[src/rtl/fp_pkg.sv]
// fp_pkg: shared IEEE-754 field geometry, operand classes and exception flags
package fp_pkg;
  typedef enum logic [2:0] {ZERO, NORMAL, INF, QNAN, SNAN} fp_class_e;
  typedef struct packed {
    logic invalid;
    logic overflow;
    logic underflow;
    logic inexact;
  } fp_flags_t;
  function automatic int exp_w(input int n);
    return n == 64 ? 11 : 8;
  endfunction
  function automatic int man_w(input int n);
    return n == 64 ? 52 : 23;
  endfunction
  function automatic int bias(input int n);
    return (1 << (exp_w(n) - 1)) - 1;
  endfunction
  // canonical quiet NaN: exponent all ones plus fraction MSB, sign 0
  function automatic logic [63:0] qnan(input int n);
    logic [63:0] q;
    q = '0;
    for (int i = man_w(n) - 1; i < n - 1; i++) q[i] = 1'b1;
    return q;
  endfunction
endpackage

[src/rtl/fmul_pipe_if.sv]
// fmul_pipe_if: operand/result valid-ready channels of the FP multiplier
interface fmul_pipe_if
  import fp_pkg::*;
#(
  parameter int N = 32
);
  logic in_valid, in_ready, out_valid, out_ready;
  logic [N-1:0] a, b, out;
  fp_flags_t flags;
  modport master(output in_valid, a, b, out_ready, input in_ready, out_valid, out, flags);
  modport slave(input in_valid, a, b, out_ready, output in_ready, out_valid, out, flags);
endinterface

[src/rtl/fp_round_pack.sv]
// fp_round_pack: normalise, round-to-nearest-even, saturate and pack a raw significand product
module fp_round_pack
  import fp_pkg::*;
#(
  parameter int N = 32
) (
  input  logic                     sign,
  input  logic [exp_w(N)+1:0]      expo,
  input  logic [2*man_w(N)+1:0]    prod,
  input  logic                     byp,
  input  logic [N-1:0]             byp_res,
  input  logic                     byp_inv,
  output logic [N-1:0]             res,
  output fp_flags_t                flags
);
  localparam int EXP_W = exp_w(N);
  localparam int MAN_W = man_w(N);
  localparam logic [EXP_W+1:0] EMAX = (EXP_W + 2)'((1 << EXP_W) - 1);
  logic [2*MAN_W:0] norm;
  logic [MAN_W:0] mr;
  logic [EXP_W+1:0] en, er;
  logic guard, sticky, up, uf, of;
  // exponents are two's complement in EXP_W+2 bits; the top bit is the sign
  always_comb begin
    norm = prod[2*MAN_W+1] ? prod[2*MAN_W:0] : {prod[2*MAN_W-1:0], 1'b0};
    en = expo + {{(EXP_W + 1){1'b0}}, prod[2*MAN_W+1]};
    guard = norm[MAN_W];
    sticky = |norm[MAN_W-1:0];
    up = guard && (sticky || norm[MAN_W+1]);
    mr = {1'b0, norm[2*MAN_W:MAN_W+1]} + {{MAN_W{1'b0}}, up};
    er = en + {{(EXP_W + 1){1'b0}}, mr[MAN_W]};
    uf = en[EXP_W+1] || en == '0;
    of = !er[EXP_W+1] && er >= EMAX;
    res = byp ? byp_res
        : uf ? {sign, {(N - 1){1'b0}}}
        : of ? {sign, {EXP_W{1'b1}}, {MAN_W{1'b0}}}
        : {sign, er[EXP_W-1:0], mr[MAN_W-1:0]};
    flags = byp ? {byp_inv, 3'b000} : {1'b0, of && !uf, uf, uf || of || guard || sticky};
  end
endmodule

[src/rtl/fmul_pipe.sv]
// fmul_pipe: 3-stage IEEE-754 binary32/64 multiplier (DAZ/FTZ, RNE) with valid/ready flow control
module fmul_pipe
  import fp_pkg::*;
#(
  parameter int N = 32
) (
  input logic        clk,
  input logic        rst,
  fmul_pipe_if.slave io
);
  localparam int EXP_W = exp_w(N);
  localparam int MAN_W = man_w(N);
  localparam int PW = 2 * MAN_W + 2;
  localparam logic [EXP_W+1:0] BIAS = (EXP_W + 2)'(bias(N));
  localparam logic [N-1:0] QNAN_BITS = N'(qnan(N));
  if (N != 32 && N != 64) begin : g_bad_n
    $error("fmul_pipe: N must be 32 or 64");
  end
  logic [EXP_W-1:0] ea, eb;
  fp_class_e ca, cb;
  logic sgn, nan, inf, zero, byp_d, inv_d, advance;
  logic [N-1:0] res_d, res3;
  fp_flags_t fl3;
  logic v1, v2, s1, s2, b1, b2, i1, i2;
  logic [EXP_W+1:0] e1, e2;
  logic [MAN_W:0] ma1, mb1;
  logic [PW-1:0] p2;
  logic [N-1:0] r1, r2;
  assign ea = io.a[N-2:MAN_W];
  assign eb = io.b[N-2:MAN_W];
  // subnormal inputs classify as zero
  assign ca = ea == '0 ? ZERO : ea != '1 ? NORMAL : io.a[MAN_W-1:0] == '0 ? INF : io.a[MAN_W-1] ? QNAN : SNAN;
  assign cb = eb == '0 ? ZERO : eb != '1 ? NORMAL : io.b[MAN_W-1:0] == '0 ? INF : io.b[MAN_W-1] ? QNAN : SNAN;
  assign sgn = io.a[N-1] ^ io.b[N-1];
  assign nan = ca inside {QNAN, SNAN} || cb inside {QNAN, SNAN};
  assign inf = ca == INF || cb == INF;
  assign zero = ca == ZERO || cb == ZERO;
  assign byp_d = nan || inf || zero;
  assign inv_d = ca == SNAN || cb == SNAN || (inf && zero);
  assign res_d = (nan || (inf && zero)) ? QNAN_BITS
               : inf ? {sgn, {EXP_W{1'b1}}, {MAN_W{1'b0}}}
               : {sgn, {(N - 1){1'b0}}};
  assign advance = !io.out_valid || io.out_ready;
  assign io.in_ready = advance;
  always_ff @(posedge clk or negedge rst)
    if (!rst) begin
      v1 <= 1'b0;
      v2 <= 1'b0;
      io.out_valid <= 1'b0;
      io.out <= '0;
      io.flags <= '0;
    end else if (advance) begin
      v1 <= io.in_valid;
      v2 <= v1;
      io.out_valid <= v2;
      io.out <= res3;
      io.flags <= fl3;
    end
  // datapath registers carry no reset; the valid bits qualify them
  always_ff @(posedge clk)
    if (advance) begin
      s1 <= sgn;
      e1 <= {2'b00, ea} + {2'b00, eb} - BIAS;
      ma1 <= {1'b1, io.a[MAN_W-1:0]};
      mb1 <= {1'b1, io.b[MAN_W-1:0]};
      b1 <= byp_d;
      i1 <= inv_d;
      r1 <= res_d;
      s2 <= s1;
      e2 <= e1;
      p2 <= ma1 * mb1;
      b2 <= b1;
      i2 <= i1;
      r2 <= r1;
    end
  fp_round_pack #(.N(N)) u_round_pack (
    .sign(s2), .expo(e2), .prod(p2), .byp(b2), .byp_res(r2), .byp_inv(i2), .res(res3), .flags(fl3)
  );
endmodule

[src/flat_wrapper.sv]
// flat-port wrapper written by rule: the top's interface ports become plain ports
module fmul_pipe_flat import fp_pkg::*;
#(
  parameter int N = 32
)
  (clk, rst, io_in_valid, io_a, io_b, io_out_ready, io_in_ready, io_out_valid, io_out, io_flags);
  fmul_pipe_if #(.N(N)) io_i ();
  input logic clk;
  input logic rst;
  input wire logic [$bits(io_i.in_valid)-1:0] io_in_valid;
  input wire logic [$bits(io_i.a)-1:0] io_a;
  input wire logic [$bits(io_i.b)-1:0] io_b;
  input wire logic [$bits(io_i.out_ready)-1:0] io_out_ready;
  output wire logic [$bits(io_i.in_ready)-1:0] io_in_ready;
  output wire logic [$bits(io_i.out_valid)-1:0] io_out_valid;
  output wire logic [$bits(io_i.out)-1:0] io_out;
  output wire logic [$bits(io_i.flags)-1:0] io_flags;
  assign io_i.in_valid = io_in_valid;
  assign io_i.a = io_a;
  assign io_i.b = io_b;
  assign io_i.out_ready = io_out_ready;
  assign io_in_ready = io_i.in_ready;
  assign io_out_valid = io_i.out_valid;
  assign io_out = io_i.out;
  assign io_flags = io_i.flags;
  fmul_pipe #(.N(N)) u_core (.clk(clk), .rst(rst), .io(io_i));
endmodule
[config.mk]
export PLATFORM = ihp-sg13g2
export DESIGN_NAME = fmul_pipe_flat
export DESIGN_NICKNAME = d
export VERILOG_FILES = /design/src/rtl/fp_pkg.sv /design/src/rtl/fmul_pipe_if.sv /design/src/rtl/fp_round_pack.sv /design/src/rtl/fmul_pipe.sv /design/src/flat_wrapper.sv
export SDC_FILE = /design/constraint.sdc
export NUM_CORES = 2
export LEC_CHECK = 0
export CAP_MARGIN = 20
export CORE_ASPECT_RATIO = 0.8
export CORE_MARGIN = 22
export CORE_UTILIZATION = 35
export CTS_CLUSTER_DIAMETER = 30
export DETAILED_ROUTE_END_ITERATION = 6
export DONT_BUFFER_PORTS = 1
export PLACE_DENSITY = 0.44
export SLEW_MARGIN = 20
export SYNTH_ARGS = -nofsm -noshare
export SYNTH_HDL_FRONTEND = slang
export SYNTH_SLANG_ARGS = --single-unit
export TNS_END_PERCENT = 10
[constraint.sdc]
create_clock -name clk -period 4.85 [get_ports clk]
set_input_delay 0.97 -clock clk [delete_from_list [all_inputs] [get_ports clk]]
set_output_delay 0.97 -clock clk [all_outputs]
set_load 0.1 [all_outputs]
==> Yosys cells after proc, flatten, opt, wreduce, memory -nomap -nowiden <==
Cells that the tools add are included.
{ "word_totals": {"reg_bits": 223, "inputBits": 68, "out_inout_bits": 38, "wordCells": 82} }
{ "op_classes": {"add_sub_neg": 5, "multipliers": 1, "order_cmp": 1, "eq_ne": 8, "muxes": 14, "bitwise_logic": 1, "reduce_logical": 31} }
{ "ops": {"columns": ["cell", "count"], "rows": [
  ["2-to-1 mux 31 bit", 3],
  ["multiplier 24 x 24 -> 48 bit", 1],
  ["2-to-1 mux 47 bit", 1],
  ["logical NOT 23 bit", 2],
  ["2-to-1 mux 32 bit", 1],
  ["adder 23 x 1 -> 24 bit", 1],
  ["2-to-1 mux 3 bit", 8],
  ["OR reduction 23 bit", 1],
  ["adder 10 x 1 -> 10 bit", 2],
  ["logical NOT 8 bit", 2],
  ["inequality test 8 bit, second input constant", 2],
  ["logical OR 1 bit", 14],
  ["== test 3 x 2 -> 1 bit, second input constant", 4],
  ["greater-or-equal comparator 10 x 8 -> 1 bit, second input constant", 1],
  ["logical NOT 10 bit", 1],
  ["subtractor 10 x 7 -> 10 bit, second input constant", 1],
  ["adder 8 x 8 -> 9 bit", 1],
  ["== test 3 bit, second input constant", 2],
  ["logical NOT 3 bit", 2],
  ["logical AND 1 bit", 4],
  ["2-to-1 mux 4 bit", 1],
  ["nonzero test 2 bit", 2],
  ["logical NOT 1 bit", 3],
  ["bitwise XOR 1 bit", 1]
]} }

==> Longest topological paths before layout <==
{ "logic_depth": {"depth_word": 12, "ltp_mapped": 40, "ltp_nobuf": 29} }

==> Cells and area by module <==
Synthesis repeated with hierarchy kept, for this count alone.
{ "hier_totals": {"cells_unflattened": 5942, "hier_area_um2": 67095.7} }
{ "by_module_without_submodules": {"columns": ["module", "instances", "cells_per_inst", "area_per_inst_um2", "seq_area_each_um2"], "rows": [
  ["fmul_pipe", 1, 5648, 63962.5, 8083.2],
  ["fp_round_pack", 1, 294, 3133.2, 0.0]
]} }

==> Least setup slack after synthesis <==
OpenSTA, ideal clock, no wires.
{ "synth_timing": {"path_kind": "reg2reg", "start": "reg u_core.ma1[5]", "end": "reg u_core.p2[45]", "setup_time_ps": 118, "arrival_ps": 4119, "required_time_ps": 4732, "setup_slack_ps": 613, "path_stages_with_launch": 38, "n_path_buf": 8, "period_less_slack_ps": 4237, "path_cell_list": "dfrbpq_1 -> buf_8 -> buf_16 -> buf_8 -> nand2_1 -> xnor2_1 -> xnor2_1 -> a21oi_1 -> or3_1 -> buf_4 -> and4_1 -> buf_1 -> nor4_2 -> mux2_1 -> buf_8 -> nor2b_1 -> nor4_1 -> nand3_1 -> [... 2 more ...] -> o21ai_1 -> nand2_1 -> a221oi_1 -> a21oi_1 -> o21ai_1 -> a21oi_2 -> o21ai_1 -> a21o_1 -> a21oi_2 -> nor2_1 -> nor3_2 -> a22oi_1 -> buf_4 -> o21ai_1 -> and2_1 -> a221oi_1 -> xnor2_1 -> mux2_1"} }
{ "synth_via": {"elab_chain_len": 1} }
{ "synth_lines": {"columns": ["item", "line", "rtl"], "rows": [
  ["start: declaration", "fmul_pipe.sv:26", "logic [MAN_W:0] ma1, mb1;"],
  ["start signal: assignment", "fmul_pipe.sv:64", "ma1 <= {1'b1, io.a[MAN_W-1:0]};"],
  ["multiplier 24 x 24 -> 48 bit", "fmul_pipe.sv:71", "p2 <= ma1 * mb1;"],
  ["end signal: assignment", "fmul_pipe.sv:71", null],
  ["end: declaration", "fmul_pipe.sv:27", "logic [PW-1:0] p2;"]
]} }
Every way passes these cells.
A chain may end at the register's enable or synchronous reset.

==> Final worst setup path <==
{ "layout_timing": {"start": "reg u_core.mb1[8]", "end": "reg u_core.p2[45]"} }
{ "layout_via": {"elab_chain_len": 1} }
{ "layout_lines": {"columns": ["item", "line", "rtl"], "rows": [
  ["start: declaration", "fmul_pipe.sv:26", null],
  ["start signal: assignment", "fmul_pipe.sv:65", "mb1 <= {1'b1, io.b[MAN_W-1:0]};"],
  ["multiplier 24 x 24 -> 48 bit", "fmul_pipe.sv:71", null]
]} }
Every way passes these cells.

==> out/results.tsv <==
stage	metric	value	unit
layout	Final Non-Filler Cells	6426	
critical_path	most used cell, CP	o21ai_1	
route	Avg WL per Cell	27.46	um
clock_network	clock buffer count from CTS	49	
layout	Layout area overhead	8.036	%
global_routing	GR Overflow Total	0	
logic_synthesis	sequential area share after synthesis	12.20	%
timing	Tmin final	4.735	ns
logic_synthesis	Area contributors post-synth	xnor2_1, dfrbpq_1, nand2_1	
route	routed via count	38677	
clock_network	clock root buffer	buf_16	
layout	Multi-input gate area	0.05098	mm^2
status	status	complete, but fails checks	
placement	GPL Wtd Cong	0.4983	
logic_synthesis	cell count after synthesis	5868	
timing	max-fanout violation count	1	
timing	Fin Hold WS	0.2809	ns
logic_synthesis	Synth Cell Area	0.06627	mm^2
layout	register area	0.008094	mm^2
global_routing	global-route wire length before repair	261.2	mm
layout	fin area	0.07159	mm^2
clock_network	# H-tree levels	5	
critical_path	Worst setup EP type	flip-flop	
logic_synthesis	area share of the largest cell type after synthesis	16.28	%
clock_network	Clock Path Buffers	3	
route	DRT antenna net count	0	
status	failing checks	max-fanout violations	
global_routing	number of global-route vias before repair	38591	
critical_path	CP Data Arrival Time	4.93	ns
floorplan	core area	0.1875	mm^2
floorplan	Rows	102	
placement	port buffer count	0	
flow_run	total of max-cap violations	0	
clock_network	CTS sink cnt	165	
logic_synthesis	top_reg_cell synth	dfrbpq_1	
critical_path	Crit-path slowest cell	dfrbpq_1	
logic_synthesis	Post-Syn Area per Cell	11.29	um^2
floorplan	die height	433.2	um
floorplan	IO Pins	106	
route	Metal3 WL post-DR	96.96	mm
critical_path	Crit Path Class	reg -> reg	
route	drt pass-1 iters	7	
clock_network	Reg clk slew, reported paths	0.03	ns
logic_synthesis	Syn. warnings	1	
critical_path	slowest stage delay, CP	0.32	ns
route	final wirelength	176.5	mm
timing	Slew HR	65.71	%
floorplan	die area	0.2298	mm^2
layout	share of cells above drive strength 1	5.275	%
clock_network	CTS tree	built	
timing	Worst Skew	0.03686	ns
route	DRT iter0 DRCs	1642	
timing	fin crit share	97.64	%
layout	Fillers	12714	
route	drt drc	0	
layout	Antenna diodes	0	
critical_path	Startpoint Class	flip-flop	
floorplan	Tap Count	0	
global_routing	largest net degree at the start of global routing	40	
timing	RSZ-0062 raised after global routing	true	
critical_path	worst-path fanout max	6	
clock_network	Clock Latency Late Sink	0.33	ns
global_routing	GRT Util Overall	9.626	%
timing	final slew viol count	0	
critical_path	Required @ worst endpoint	5.04	ns
route	Metal2 Wirelength	76.48	mm
logic_synthesis	count leader, synth	nand2_1	
placement	post-place instance area	0.06802	mm^2
logic_synthesis	synth unique cells	38	
route	vias per inst	6.019	
timing	Max Fclk	211.2	MHz
clock_network	CTS Hold Bufs	0	
timing	Setup violations, final	0	
timing	Slew @ Worst Pin	0.8599	ns
layout	nets	6491	
floorplan	initial core utilization	35.35	%
timing	final hold violations	0	
logic_synthesis	Yosys top cell by area	xnor2_1	
floorplan	die width	530.5	um
logic_synthesis	#FFs+latches synth	165	
route	Routed Metal4 length	2.974	mm
worst_hold_path	min-delay worst type	reg -> reg	
placement	cell count after placement	6251	
logic_synthesis	commonest cells in the netlist	nand2_1, xnor2_1, o21ai_1	
global_routing	antenna violations before repair	1	
placement	DP HPWL	150.4	mm
worst max-delay path: cells and delay by family (launching register included):
kind                   cells  cell delay [ns]
AO/OA/AOI/OAI             17             2.16
buffers and inverters      6             0.80
AND/OR/NAND/NOR            7             0.77
XOR/XNOR                   3             0.46
flip-flops                 1             0.32
multiplexers               1             0.11
per-layer routing:
layer	vias up	GRT usage (%)	share of wire, %
Metal3	546	19.76	55
Metal4	9	0.04303	1.7
Metal1	20594	-	-
Metal5	-	0	0.036
Metal2	17528	18.43	43
flip-flops by register name, summed over array words and instances (netlist names):
name                 flops
u_core.e2               10
u_core.mb1              23
u_core.i2                1
u_core.io.out           32
u_core.v2                1
u_core.b1                1
u_core.s1                1
u_core.r2                3
u_core.b2                1
u_core.r1                3
u_core.i1                1
u_core.ma1              23
u_core.s2                1
u_core.e1               10
u_core.p2               48
u_core.io.out_valid      1
u_core.v1                1
u_core.io.flags          4
worst paths after layout:
| path | startpoint | to | depth (start not counted) | slack [ns] |
|---|---|---|---|---|
| setup / recovery | u_core.mb1[8] | u_core.p2[45] | 34 | 0.11 |
| hold / removal | u_core.v2 | u_core.io.out_valid | 1 | 0.28 |
| setup reg to reg | u_core.mb1[8] | u_core.p2[45] | 34 | 0.11 |
| hold reg to reg | u_core.v2 | u_core.io.out_valid | 1 | 0.28 |
| max in group asynchronous | rst | u_core.io.out[14] | 0 | 4.04 |
| min in group asynchronous | rst | u_core.io.out_valid | 0 | 0.75 |
final cells by class:
type / count / area share, %
multi-input cells: 4944 / 71.21
clock buffers: 49 / 3.104
flip-flops and latches: 165 / 11.31
clock inverters: 5 / 0.03801
repair buffers: 1000 / 12.01
inverters: 137 / 1.057
tie cells: 126 / 1.277
cells in the final DEF, fill, tap and decap left out, drive strengths merged, types with 16 or more instances in the layout:
cell / netlist / final
a21o: 159 / 159
nand3: 139 / 139
o21ai: 618 / 618
or3: 31 / 31
nand4: 96 / 96
a221oi: 58 / 58
and2: 191 / 191
mux2: 88 / 88
a22oi: 160 / 160
and3: 42 / 42
dfrbpq: 165 / 165
or2: 151 / 151
inv: 137 / 142
nor3: 103 / 103
a21oi: 433 / 433
nor4: 51 / 51
nor2: 414 / 414
tiehi: 1 / 126
nand2: 946 / 946
xor2: 277 / 277
xnor2: 743 / 743
and4: 16 / 16
nor2b: 93 / 93
buf: 621 / 1049
nand2b: 107 / 107
nand3b: 16 / 16
timing repair:
action	4_1_cts	5_1_grt
gates resized for setup	3	89
setup buffers	13	109
pin swaps	15	124
hold endpoints to repair	0	0
endpoints found under the setup margin	7	17
logic make-up after synthesis:
family	share of synthesized area (%)
xor gates and xnor gates	22.34
AOI/OAI and AO/OA	21.38
buffers and inverters	11.22
other	0.01095
muxes	2.410
DFF	12.20
and+or+nand+nor	30.43
metrics by stage:
step	utilization, %	setup TNS [ns]	worst slack [ns]
final	38.19	0	0.1147
after global routing	38.19	-1.940	-0.2806
after CTS	37.54	0	0.001271
after detailed placement	36.28	-0.3122	-0.1006
after global placement	36.28	-0.2707	-0.1091
after floorplan	-	0	0.6130
Power is not shown: default switching activity piles up to over one toggle a cycle in this logic, so the estimate is an artifact.
